==> config.mk <==
export PLATFORM = ihp-sg13g2
export DESIGN_NAME = samp_seq_ctrl
export DESIGN_NICKNAME = d
export VERILOG_FILES = /design/src/rtl/samp_seq_pkg.sv /design/src/rtl/samp_seq_cnt.sv /design/src/rtl/samp_seq_ctrl.sv
export SDC_FILE = /design/constraint.sdc
export NUM_CORES = 1
export LEC_CHECK = 0
export BUFFER_PORTS_ARGS = -buffer_cell sg13g2_buf_4
export CORE_UTILIZATION = 59
export CTS_BUF_LIST = sg13g2_buf_16
export DETAILED_ROUTE_END_ITERATION = 6
export PLACE_DENSITY = 0.83
export SLEW_MARGIN = 0
export SYNTH_ARGS = -nofsm -noshare
export SYNTH_HDL_FRONTEND = slang
export SYNTH_HIERARCHICAL = 1
export SYNTH_SLANG_ARGS = --single-unit
==> constraint.sdc <==
create_clock -name clk -period 4.7 [get_ports clk]
set_input_delay 0.705 -clock clk [delete_from_list [all_inputs] [get_ports clk]]
set_output_delay 0.705 -clock clk [all_outputs]
set_load 0.03 [all_outputs]
==> src/rtl/samp_seq_pkg.sv <==
// Shared types and helpers for the sampling sequencer.
// Defining SAMP_SEQ_ALTERNATE_EN enables p/n chopping across conversions.
package samp_seq_pkg;

  typedef enum logic [2:0] {
    IDLE,
    SETUP,
    SAMPLE,
    RELEASE,
    CONVERT
  } samp_state_t;

  // Guard cycles around the sample window (SETUP before, RELEASE after).
  localparam int unsigned SETUP_GUARD   = 1;
  localparam int unsigned RELEASE_GUARD = 1;

`ifdef SAMP_SEQ_ALTERNATE_EN
  localparam bit ALT_EN = 1'b1;
`else
  localparam bit ALT_EN = 1'b0;
`endif

  // Side enables {p, n} for a conversion; odd selects the n side when chopping.
  function automatic logic [1:0] side_en(input logic p, input logic n, input logic odd);
    if (ALT_EN && p && n) return odd ? 2'b01 : 2'b10;
    return {p, n};
  endfunction

endpackage

==> src/rtl/samp_seq_cnt.sv <==
// Loadable down-counter with zero flag, shared by SAMPLE and CONVERT timing.
module samp_seq_cnt #(
  parameter int unsigned W = 8
) (
  input  logic         clk,
  input  logic         rst,
  input  logic         load,
  input  logic [W-1:0] load_val,
  input  logic         dec,
  output logic         zero
);

  logic [W-1:0] count;

  always_ff @(posedge clk) begin
    if (rst) begin
      count <= '0;
    end else if (load) begin
      count <= load_val;
    end else if (dec && (count != '0)) begin
      count <= count - W'(1);
    end
  end

  assign zero = (count == '0);

endmodule

==> src/rtl/samp_seq_ctrl.sv <==
// Sampling sequencer: bursts of guarded sample windows for the ADC input switches.
// Optional chopping of p/n sides when SAMP_SEQ_ALTERNATE_EN is defined.
module samp_seq_ctrl
  import samp_seq_pkg::*;
#(
  parameter int unsigned CNT_W = 8
) (
  input  logic             clk,
  input  logic             rst,
  input  logic             start,
  input  logic             abort,
  input  logic [CNT_W-1:0] samp_cycles,
  input  logic [CNT_W-1:0] conv_cycles,
  input  logic [CNT_W-1:0] num_conv,
  input  logic             p_sel,
  input  logic             n_sel,
  output logic             seq_samp,
  output logic             samp_p_en,
  output logic             samp_n_en,
  output logic             busy,
  output logic             done,
  output logic [CNT_W-1:0] conv_idx
);

  samp_state_t      state;
  logic [CNT_W-1:0] samp_lat;
  logic [CNT_W-1:0] conv_lat;
  logic [CNT_W-1:0] num_lat;
  logic             p_lat;
  logic             n_lat;
  logic             abort_q;

  logic             cnt_load_c;
  logic [CNT_W-1:0] cnt_val_c;
  logic             cnt_dec_c;
  logic             cnt_zero;
  logic             abort_now_c;
  logic             last_c;
  logic             eoc_c;
  logic [CNT_W-1:0] idx_next_c;

  samp_seq_cnt #(.W(CNT_W)) u_cnt (
    .clk      (clk),
    .rst      (rst),
    .load     (cnt_load_c),
    .load_val (cnt_val_c),
    .dec      (cnt_dec_c),
    .zero     (cnt_zero)
  );

  // Counter control and end-of-conversion decision inputs.
  always_comb begin
    cnt_load_c  = 1'b0;
    cnt_val_c   = '0;
    cnt_dec_c   = 1'b0;
    abort_now_c = abort_q | abort;
    last_c      = (num_lat != '0) && (conv_idx == (num_lat - CNT_W'(1)));
    idx_next_c  = conv_idx + CNT_W'(1);
    eoc_c       = 1'b0;
    case (state)
      SETUP: begin
        cnt_load_c = 1'b1;
        cnt_val_c  = samp_lat - CNT_W'(1);
      end
      SAMPLE:  cnt_dec_c = 1'b1;
      RELEASE: begin
        cnt_load_c = 1'b1;
        cnt_val_c  = conv_lat - CNT_W'(1);
        eoc_c      = abort_now_c || (conv_lat == '0);
      end
      CONVERT: begin
        cnt_dec_c = 1'b1;
        eoc_c     = cnt_zero;
      end
      default: ;
    endcase
  end

  always_ff @(posedge clk) begin
    if (rst) begin
      state     <= IDLE;
      samp_lat  <= '0;
      conv_lat  <= '0;
      num_lat   <= '0;
      p_lat     <= 1'b0;
      n_lat     <= 1'b0;
      abort_q   <= 1'b0;
      seq_samp  <= 1'b0;
      samp_p_en <= 1'b0;
      samp_n_en <= 1'b0;
      busy      <= 1'b0;
      done      <= 1'b0;
      conv_idx  <= '0;
    end else begin
      done <= 1'b0;
      if ((state != IDLE) && abort) abort_q <= 1'b1;

      case (state)
        IDLE: begin
          if (start) begin
            samp_lat <= (samp_cycles == '0) ? CNT_W'(1) : samp_cycles;
            conv_lat <= conv_cycles;
            num_lat  <= num_conv;
            p_lat    <= p_sel;
            n_lat    <= n_sel;
            conv_idx <= '0;
            busy     <= 1'b1;
            state    <= SETUP;
            {samp_p_en, samp_n_en} <= side_en(p_sel, n_sel, 1'b0);
          end
        end
        SETUP: begin
          seq_samp <= 1'b1;
          state    <= SAMPLE;
        end
        SAMPLE: begin
          if (cnt_zero) begin
            seq_samp <= 1'b0;
            state    <= RELEASE;
          end
        end
        RELEASE: begin
          if (!eoc_c) begin
            samp_p_en <= 1'b0;
            samp_n_en <= 1'b0;
            state     <= CONVERT;
          end
        end
        CONVERT: ;
        default: state <= IDLE;
      endcase

      // End of conversion: finish the burst or start the next window.
      if (eoc_c) begin
        if (abort_now_c || last_c) begin
          state     <= IDLE;
          busy      <= 1'b0;
          done      <= 1'b1;
          abort_q   <= 1'b0;
          samp_p_en <= 1'b0;
          samp_n_en <= 1'b0;
        end else begin
          conv_idx <= idx_next_c;
          state    <= SETUP;
          {samp_p_en, samp_n_en} <= side_en(p_lat, n_lat, idx_next_c[0]);
        end
      end
    end
  end

endmodule
Word level (Yosys, flattened, before mapping)
Index checks and enable logic that the tools add are counted.
{"block": "word_totals", "out_inout_bits": 13, "register_bits": 51}
{"block": "classes", "n_bitwise": 2, "n_mux": 34, "eq_ne": 9, "reduce_logical": 22, "add_sub_neg": 5}
{"cell": "$mux W8", "n": 7}
{"cell": "$sub A8 B1 Y8 const B", "n": 4}
{"cell": "$logic_not A8 Y1", "n": 3}
{"cell": "$mux W1", "n": 18}
{"cell": "$pmux W8 S2", "n": 1}
{"cell": "$reduce_bool A8 Y1", "n": 2}
{"cell": "$pmux W3 S5", "n": 1}
{"cell": "$mux W3", "n": 3}
{"cell": "$add A8 B1 Y8 const B", "n": 1}
{"cell": "$eq A8 B8 Y1", "n": 1}
{"cell": "$pmux W1 S2", "n": 4}
{"cell": "$eq A3 B2 Y1 const B", "n": 2}
{"cell": "$ne A3 B3 Y1 const B", "n": 2}
{"cell": "$reduce_and A2 Y1", "n": 3}
{"cell": "$reduce_bool A3 Y1", "n": 2}
{"cell": "$reduce_or A2 Y1", "n": 3}
{"cell": "$ne A2 B2 Y1 const B", "n": 2}
{"cell": "$reduce_bool A2 Y1", "n": 2}
{"cell": "$eq A3 B1 Y1 const B", "n": 1}
{"cell": "$eq A3 B3 Y1 const B", "n": 1}
{"cell": "$logic_and A1 B1 Y1", "n": 3}
{"cell": "$logic_not A3 Y1", "n": 1}
{"cell": "$reduce_and A3 Y1", "n": 1}
{"cell": "$logic_or A1 B1 Y1", "n": 2}
{"cell": "other kinds (2)", "n": 2}

Logic depth before layout (Yosys ltp)
Gate-level depths: netlist of the first run.
{"block": "logic_depth", "word_depth": 6, "ltp_mapped": 11, "ltp_nobuf": 9}

By module
Netlist of the first run, hierarchy kept.
{"module": "samp_seq_ctrl", "cells_each": 316, "area_per_inst_um2": 4635.7, "seq_area_each_um2": 2106.5, "instances": 1}
{"module": "samp_seq_cnt", "cells_each": 63, "area_per_inst_um2": 912.6, "seq_area_each_um2": 391.9, "instances": 1}

Least setup slack after synthesis of the first run
Ideal clock, no wire load.
{"block": "synth_timing", "path_kind": "flip-flop to flip-flop", "from": "reg u_cnt.count[3]", "to": "reg conv_idx[3]", "t_required_ps": 4578, "path_buffers": 0, "arrival_ps": 1455, "stages_incl_launch_ff": 10, "period_less_slack_ps": 1577, "setup_time_ps": 122, "setup_slack_ps": 3123, "path_cell_list": "dfrbpq_1 nor2_2 nand4_1 nor2_1 inv_1 nor3_1 o21ai_1 a21oi_2 and3_1 mux2_1"}
{"block": "synth_via", "elab_chain_cells": 3}
{"item": "from (decl)", "line": "samp_seq_cnt.sv:13", "rtl": "logic [W-1:0] count;"}
{"item": "from (signal assigned)", "line": "samp_seq_cnt.sv:19", "rtl": "count <= load_val;"}
{"item": "from (signal assigned)", "line": "samp_seq_cnt.sv:21", "rtl": "count <= count - W'(1);"}
{"item": "$logic_not A8 Y1", "line": "samp_seq_cnt.sv:25", "rtl": "assign zero = (count == '0);"}
{"item": "named net cnt_zero", "line": "samp_seq_ctrl.sv:36", "rtl": "logic cnt_zero;"}
{"item": "$pmux W1 S2", "line": "samp_seq_ctrl.sv:60", "rtl": "case (state)"}
{"item": "$mux W8", "line": "samp_seq_ctrl.sv:134", "rtl": "if (eoc_c) begin"}
{"item": "to (signal assigned)", "line": "samp_seq_ctrl.sv:143", "rtl": "conv_idx <= idx_next_c;"}
{"item": "to (decl)", "line": "samp_seq_ctrl.sv:22", "rtl": "output logic [CNT_W-1:0] conv_idx"}
The timed path passes the listed nets, and every way through them passes these cells.
A chain may end at the register's enable or synchronous reset.

Worst setup path after layout of the first run
Same ends and word-level chain as after synthesis.

==> results of run 1 <==
==> stage by stage <==
| step | cells | util (%) | setup slack [ns] | total power, µW |
|---|---|---|---|---|
| finish | 489 | 76.6 | 2.79 | 1450 |
| floorplan | 428 | - | 3.12 | 947 |
| global placement | 475 | 71.8 | 2.91 | 1020 |
| global route | 489 | 76.6 | 2.60 | 1520 |
| CTS | 489 | 76.6 | 2.81 | 1450 |
| detailed placement | 475 | 71.8 | 2.83 | 1030 |
==> flip-flops by register name, summed over array words and instances (netlist names), 3 cells and up <==
name / count
u_cnt/count: 8
samp_lat: 8
conv_lat: 8
conv_idx: 8
state: 3
num_lat: 8
==> critical path, stage by stage (launching register included) <==
cell      delay, ns
dfrbpq_1       0.20
nor2_2         0.12
nand4_1        0.33
nor2_1         0.16
inv_1          0.10
nor3_1         0.23
o21ai_1        0.13
a21oi_2        0.19
and3_1         0.18
mux2_1         0.16
==> power groups by stage <==
stage	combinational, µW	sequential (µW)	clock (µW)
after floorplan	243	703	0
final	332	705	411
after CTS	329	705	416
after global routing	373	711	431
after global placement	314	707	0
after detailed placement	324	709	0
==> layout make-up <==
class                   instances  share of cell area, %
repair buffers                 63                   10.9
multi-input cells             289                   40.1
clock inverters                 5                  0.390
flip-flops and latches         51                   35.8
clock buffers                   9                   5.85
tie cells                      51                   5.30
inverters                      21                   1.64
==> worst max-delay path by stage <==
stage	start	to	slack, ns
4_1_cts	u_cnt/count[3]	conv_idx[3]	2.81
3_5_place_dp	u_cnt/count[3]	conv_idx[3]	2.83
3_3_place_gp	u_cnt/count[3]	conv_idx[3]	2.91
2_1_floorplan	u_cnt/count[3]	conv_idx[3]	3.12
5_1_grt	u_cnt/count[1]	conv_idx[3]	2.60
6_report	u_cnt/count[3]	conv_idx[3]	2.79
==> metal layers <==
layer / GRT usage, % / up-vias
Metal4: 0.244 / 0
Metal5: 0 / -
Metal3: 12.3 / 80
Metal2: 23.9 / 1270
Metal1: - / 1497
==> cells in the mapped netlist <==
master	instances	area share, %
nand2_1	61	8.0
a21oi_1	53	8.7
dfrbpq_1	51	45
nor2_1	36	4.7
o21ai_1	22	3.6
inv_1	21	2.1
buf_1	14	1.8
mux2_1	12	3.9
nand2b_1	11	1.8
nor3_1	11	1.8
xnor2_1	10	2.6
and2_1	8	1.3
nand4_1	8	1.6
nand3_1	7	1.1
a21o_1	6	1.4
and3_1	6	1.4
xor2_1	6	1.6
a221oi_1	4	1.0
nor4_1	4	0.78
or2_1	4	0.65
a22oi_1	3	0.59
nand3b_1	3	0.69
nor2b_1	3	0.49
buf_2	2	0.33
nor2_2	2	0.39
or3_1	2	0.46
or4_1	2	0.52
tiehi	2	0.26
a21oi_2	1	0.26
and4_1	1	0.26
nor2b_2	1	0.23
nor3_2	1	0.29
nor4_2	1	0.39
==> kinds of logic (layout without fill, tap and decap cells) <==
logic type	Yosys count	after routing	share of synthesized area, %
simple gates	172	172	26.8
xor+xnor	16	16	4.19
buf+inv	37	98	4.22
compound gates	89	89	15.5
flops	51	51	45.0
other cells	2	51	0.262
mux	12	12	3.92
==> results.toml, run 1 <==
[placed_design]
postPlaceCellArea_mm2 = 0.00655
gp_routability_congestion = 0.509
dp.final_hpwl_um = 8140
port_buffers = 42

[power]
seq_power_share_pct = 48.7
p_leak_uw = 0.180
p_per_area_mw_per_mm2 = 207
power.internal_uw = 1090
switching_share_pct = 24.8
ir_drop_mv = 2.27
combinationalPowerShare_pct = 22.9
p_sw_uw = 360
clkPwrFrac_pct = 28.4

[min_path]
hold_path.class = "flop to flop"
min-delay-start = "abort_q"
hold_depth = 2
holdPathEnd = "abort_q"

[die]
start_util_pct = 60.9
tap_cells = 0
pin_count = 43
die_area_mm2 = 0.0174
die_x_um = 132
die_y_um = 132
coreArea_mm2 = 0.00912
num_rows = 25

[grt]
grt_pass1_vias = 2946
globalRouteOverflowTotal = 0
grt_usage_pct = 8.72
grt_max_degree = 9
grt_pass1_wl_um = 17500
antenna_found_initial = 0

[drt]
wl_metal2_um = 5760
totalWireLength_um = 10500
viasPerCell = 5.82
vias = 2847
drt-pass1-iter-count = 4
routed.top_layer = "Metal4"
drt_iter0_drc = 223
drc = 0
drt-wirelength-per-cell_um = 21.5
postRouteAntennaNets = 0
route.metal3.wl_um = 4300
dr_wl_metal4_um = 432

[timing]
timing_hold_violations_final = 0
rsz0062_at_grt = "no"
finalSetupViolCount = 0
maxSlewViolCount = 0
fin_crit_ns = 1.91
fin_hold_ws_ns = 0.294
drv_fanout = 0
worstMarginPinSlew_ns = 0.321
period_share_pct = 40.6
slew_headroom_pct = 87.2
fmax_mhz = 524
skew_ns = 0.00296
finalSetupTns_ns = 0

[clocking]
root_buffer = "buf_16"
clock_latency_ns = 0.16
numCtsBuffers = 9
post-cts-setup-buffers = 0
htree_levels = 3
cts_tree = "built"
ctsHoldBuffers = 0
clock_sinks = 51
cts_resized = 0
clockBufferDepth = 2
cts.clk_slew.worst_paths_ns = 0.02

[synth]
synth.distinct_cells = 33
synth_seq_cells = 51
syn_area_per_cell_um2 = 14.6
netlist_area_mm2 = 0.00555
syn-instance-count = 379
synth_warnings = 4
seq_area_frac_synth_pct = 45.0

[layout]
finalInstanceArea_mm2 = 0.00698
seq_area_mm2 = 0.00250
n_fill_cell = 392
layout_common_cells = "61 x nand2_1, 53 x a21oi_1, 51 x dfrbpq_1, 51 x tiehi, 42 x buf_4"
drive_gt1_share_pct = 11.7
multi_input_area_mm2 = 0.00280
fin_nets = 516
area_growth_pct = 25.8
final_common_cell = "nand2_1"
diodes = 0

[worst_setup_path]
crit_arrival_ns = 1.95
crit_path_max_fanout = 7
setup.worst_path.end_class = "flop"
rr_endpoint = "conv_idx[3]"
required_ns = 4.74
ff2ff_setup_slack_ns = 2.79
r2r-start = "u_cnt/count[3]"
worstRegToRegCells = 9
critPathLaunchType = "flop"
crit_type = "flop to flop"

[status]
run_status = "complete, no violations"

[run]
maxCapViolations = 0
Note: power is estimated with default switching activity, not from simulation.
==> inputs of run 2 (changes only) <==
--- a/config.mk
+++ b/config.mk
@@ -6,10 +6,10 @@
 export NUM_CORES = 1
 export LEC_CHECK = 0
 export BUFFER_PORTS_ARGS = -buffer_cell sg13g2_buf_4
-export CORE_UTILIZATION = 59
+export CORE_UTILIZATION = 58
 export CTS_BUF_LIST = sg13g2_buf_16
 export DETAILED_ROUTE_END_ITERATION = 6
-export PLACE_DENSITY = 0.83
+export PLACE_DENSITY = 0.82
 export SLEW_MARGIN = 0
 export SYNTH_ARGS = -nofsm -noshare
 export SYNTH_HDL_FRONTEND = slang
==> constraint.sdc (replaced) <==
create_clock -name clk -period 2 [get_ports clk]
set_input_delay 0.3 -clock clk [delete_from_list [all_inputs] [get_ports clk]]
set_output_delay 0.3 -clock clk [all_outputs]
set_load 0.03 [all_outputs]
==> results.toml, run 2 (synthesized netlist as in run 1, its figures left out) <==
[drt]
wl_metal2_um = 5660
vias = 2879
viasPerCell = 5.88
route.metal3.wl_um = 4550
dr_wl_metal4_um = 409
drt-wirelength-per-cell_um = 21.7
drc = 0
postRouteAntennaNets = 0
drt_iter0_drc = 204
drt-pass1-iter-count = 4
totalWireLength_um = 10600

[min_path]
min-delay-start = "rst"
holdPathEnd = "u_cnt/count[7]"
hold_depth = 2
hold_path.class = "input port to flop"

[timing]
fmax_mhz = 580
fin_crit_ns = 1.72
maxSlewViolCount = 0
drv_fanout = 0
rsz0062_at_grt = "no"
slew_headroom_pct = 89.0
timing_hold_violations_final = 0
period_share_pct = 86.2
finalSetupTns_ns = 0
skew_ns = 0.00352
finalSetupViolCount = 0
setup_slack_ns = 0.276
fin_hold_ws_ns = 0.297
worstMarginPinSlew_ns = 0.276

[grt]
globalRouteOverflowTotal = 0
grt_max_degree = 9
grt_usage_pct = 8.60
grt_pass1_vias = 2905
antenna_found_initial = 0
grt_pass1_wl_um = 17200

[die]
pin_count = 43
die_x_um = 133
die_y_um = 133
coreArea_mm2 = 0.00921
num_rows = 25
start_util_pct = 60.3
die_area_mm2 = 0.0176
tap_cells = 0

[worst_setup_path]
r2r-start = "u_cnt/count[3]"
setup.worst_path.end_class = "flop"
worstRegToRegCells = 9
required_ns = 2.04
crit_arrival_ns = 1.77
crit_type = "flop to flop"
critPathLaunchType = "flop"
ff2ff_setup_slack_ns = 0.28
crit_path_max_fanout = 7
rr_endpoint = "conv_idx[3]"

[layout]
n_fill_cell = 412
layout_common_cells = "61 x nand2_1, 53 x a21oi_1, 51 x dfrbpq_1, 51 x tiehi, 42 x buf_4"
utilization_pct = 75.9
diodes = 0
drive_gt1_share_pct = 11.6
final_common_cell = "nand2_1"
fin_nets = 517
area_growth_pct = 26.0

[clocking]
ctsHoldBuffers = 0
cts_tree = "built"
clock_latency_ns = 0.16
numCtsBuffers = 9
clockBufferDepth = 2
root_buffer = "buf_16"
cts.clk_slew.worst_paths_ns = 0.02
cts_resized = 0
post-cts-setup-buffers = 0
clock_sinks = 51
htree_levels = 3

[placed_design]
dp.final_hpwl_um = 8270
gp_routability_congestion = 0.505
dpl_worst_slack_ns = 0.329
port_buffers = 42

[power]
total_power_uw = 3410
p_leak_uw = 0.182
switching_share_pct = 24.9
combinationalPowerShare_pct = 23.0
seq_power_share_pct = 48.6
clkPwrFrac_pct = 28.5
p_per_area_mw_per_mm2 = 489
ir_drop_mv = 3.36
power.internal_uw = 2560
p_sw_uw = 852

[status]
run_status = "complete, no violations"

[run]
maxCapViolations = 0
-- run 2: changes by cell type in the layout (fill, tap and decap cells not counted) --
cell,change
buf_1,+1
-- run 2: power by group through the flow --
| stage | Sequential (µW) | Combinational (µW) | Clock [µW] |
|---|---|---|---|
| 2_1_floorplan | 1650 | 572 | 0 |
| 3_3_place_gp | 1660 | 750 | 0 |
| 3_5_place_dp | 1670 | 770 | 0 |
| 4_1_cts | 1660 | 774 | 982 |
| 5_1_grt | 1670 | 877 | 1020 |
| 6_report | 1660 | 784 | 971 |
-- run 2: layout make-up --
type	instances	area [µm²]	area share, %
multi-input combinational	289	2800	40.1
sequential	51	2500	35.7
timing repair buffer	64	769	11.0
clock buffer	9	408	5.84
tie	51	370	5.30
inverter	21	114	1.64
clock inverter	5	27.2	0.389
-- run 2: routing by layer --
metal,GRT usage (%),vias up,part of all wire (%)
Metal1,-,1501,-
Metal2,22.6,1308,53
Metal3,12.9,70,43
Metal4,0.0801,0,3.9
Metal5,0,-,0
-- run 2: critical path: stages (launching register included) --
cell and delay [ns]:
dfrbpq_1 0.20, nor2_2 0.13, nand4_1 0.16, nor2_1 0.12
inv_1 0.10, nor3_1 0.24, o21ai_1 0.13, a21oi_2 0.19
and3_1 0.18, mux2_1 0.16
-- run 2: metrics by stage --
| step | area [µm²] | std cells |
|---|---|---|
| after floorplan | 5900 | 428 |
| after global placement | 6550 | 476 |
| after detailed placement | 6550 | 476 |
| after CTS | 6990 | 490 |
| after global routing | 6990 | 490 |
| final | 6990 | 490 |
-- run 2: worst max path at each step --
stage	start	to	slack, ns	cells past startpoint
3_3_place_gp	u_cnt/count[3]	conv_idx[3]	0.39	9
4_1_cts	u_cnt/count[3]	conv_idx[3]	0.31	9
2_1_floorplan	u_cnt/count[3]	conv_idx[3]	0.42	9
5_1_grt	u_cnt/count[3]	conv_idx[3]	0.12	9
3_5_place_dp	u_cnt/count[3]	conv_idx[3]	0.33	9
6_report	u_cnt/count[3]	conv_idx[3]	0.28	9
==> inputs of run 3 (changes only) <==
--- a/config.mk
+++ b/config.mk
@@ -6,10 +6,10 @@
 export NUM_CORES = 1
 export LEC_CHECK = 0
 export BUFFER_PORTS_ARGS = -buffer_cell sg13g2_buf_4
-export CORE_UTILIZATION = 58
+export CORE_UTILIZATION = 53
 export CTS_BUF_LIST = sg13g2_buf_16
 export DETAILED_ROUTE_END_ITERATION = 6
-export PLACE_DENSITY = 0.82
+export PLACE_DENSITY = 0.78
 export SLEW_MARGIN = 0
 export SYNTH_ARGS = -nofsm -noshare
 export SYNTH_HDL_FRONTEND = slang
==> constraint.sdc (replaced) <==
create_clock -name clk -period 1.5 [get_ports clk]
set_input_delay 0.225 -clock clk [delete_from_list [all_inputs] [get_ports clk]]
set_output_delay 0.225 -clock clk [all_outputs]
set_load 0.03 [all_outputs]
==> results.toml, run 3 (synthesized netlist as in run 1, its figures left out) <==
[status]
run_status = "complete, no violations"

[worst_setup_path]
ff2ff_setup_slack_ns = 0.03
worstRegToRegCells = 9
crit_path_max_fanout = 4
r2r-start = "num_lat[0]"
critPathLaunchType = "flop"
crit_type = "flop to flop"
crit_arrival_ns = 1.52
required_ns = 1.54
rr_endpoint = "done"
setup.worst_path.end_class = "flop"

[layout]
area_growth_pct = 30.6
fin_nets = 543
diodes = 0
layout_common_cells = "61 x nand2_1, 52 x a21oi_1, 51 x tiehi, 48 x dfrbpq_1, 43 x buf_4"
finalInstanceArea_mm2 = 0.00725
final_common_cell = "nand2_1"
utilization_pct = 72.5
finalNonFillerCells = 516
drive_gt1_share_pct = 14.7

[clocking]
cts.clk_slew.worst_paths_ns = 0.02
clockBufferDepth = 2
clock_sinks = 51
root_buffer = "buf_16"
htree_levels = 3
cts_tree = "built"
clock_latency_ns = 0.16
numCtsBuffers = 9
ctsHoldBuffers = 0

[placed_design]
dp.final_hpwl_um = 8430
postPlaceCellArea_mm2 = 0.00668
dp_cells = 491
gp_routability_congestion = 0.519
port_buffers = 42

[min_path]
min-delay-start = "rst"
holdPathEnd = "u_cnt/count[3]"
hold_depth = 2
hold_path.class = "input port to flop"

[timing]
skew_ns = 0.00441
maxSlewViolCount = 0
fin_hold_ws_ns = 0.232
fin_crit_ns = 1.47
timing_hold_violations_final = 0
drv_fanout = 0
period_share_pct = 98.2
slew_headroom_pct = 91.7
finalSetupViolCount = 0
worstMarginPinSlew_ns = 0.208
fmax_mhz = 679
rsz0062_at_grt = "yes"
finalSetupTns_ns = 0

[drt]
drc = 0
postRouteAntennaNets = 0
vias = 2909
drt_iter0_drc = 207
drt-pass1-iter-count = 4
drt-wirelength-per-cell_um = 20.7
totalWireLength_um = 10700
viasPerCell = 5.64

[power]
p_per_area_mw_per_mm2 = 643
ir_drop_mv = 12.7
p_leak_uw = 0.217

[die]
die_area_mm2 = 0.0189
tap_cells = 0
die_y_um = 137
pin_count = 43
start_util_pct = 55.5
num_rows = 26
coreArea_mm2 = 0.0100
die_x_um = 137

[grt]
grt_pass1_vias = 2999
antenna_found_initial = 0
busiest_layer = "Metal2"
use_metal3_pct = 12.2
grt_max_degree = 9
grt_use_metal2_pct = 20.9
use_metal4_pct = 0.0490
grt_usage_pct = 8.02
grt_pass1_wl_um = 17800
globalRouteOverflowTotal = 0

[run]
maxCapViolations = 0
[run 3: cell types whose count changed in the layout (fill, tap and decap cells not counted), moves of 3 or more]
cell and change:
buf_1 +18, buf_2 +6, dfrbpq_1 -3, dfrbpq_2 +3, nor2_1 -3, nor2_2 +3
[run 3: stage by stage]
| stage | total power (µW) | worst slack (ns) |
|---|---|---|
| 4_1_cts | 4610 | 0.0214 |
| 3_3_place_gp | 3270 | 0.0761 |
| 3_5_place_dp | 3310 | 0.0324 |
| 6_report | 4660 | 0.0272 |
| 2_1_floorplan | 2970 | 0.0186 |
| 5_1_grt | 4890 | -0.0595 |
[run 3: what timing repair did]
| action | CTS | global route |
|---|---|---|
| setup buffers | 0 | 11 |
| gates resized for setup | 0 | 12 |
| endpoints found under the setup margin | 0 | 15 |
[run 3: critical path, cell delays in order (launching register included)]
cell	delay, ns
dfrbpq_1	0.17
or4_1	0.27
buf_1	0.10
xnor2_1	0.07
nand3_1	0.10
a221oi_1	0.17
buf_2	0.12
and2_2	0.12
nand2b_1	0.10
and3_1	0.13
[run 3: cell type report]
| cell class | count | area [µm²] |
|---|---|---|
| clock buffer | 9 | 408 |
| clock inverter | 5 | 27.2 |
| fill | 478 | 2750 |
| inverter | 21 | 116 |
| multi-input combinational | 289 | 2830 |
| sequential | 51 | 2500 |
| tie | 51 | 370 |
| timing repair buffer | 90 | 992 |
[run 3: power by group]
part / switching (µW) / total, µW / internal [µW]
clock: 409 / 1290 / 882
sequential: 102 / 2200 / 2100
combinational: 655 / 1160 / 506
total: 1170 / 4660 / 3490
[run 3: how the worst max path moves through the flow]
stage,startpoint,end,cells after the start
CTS,num_lat[0],samp_p_en,8
detailed placement,num_lat[0],samp_n_en,8
global placement,num_lat[0],samp_n_en,8
finish,num_lat[0],done,9
floorplan,u_cnt/count[1],conv_idx[3],9
global route,num_lat[0],conv_idx[0],8
[run 3: layer usage]
layer	vias to the layer above	routed length, µm
Metal4	0	162
Metal3	43	4530
Metal2	1307	5990
Metal1	1559	-
Metal5	-	0
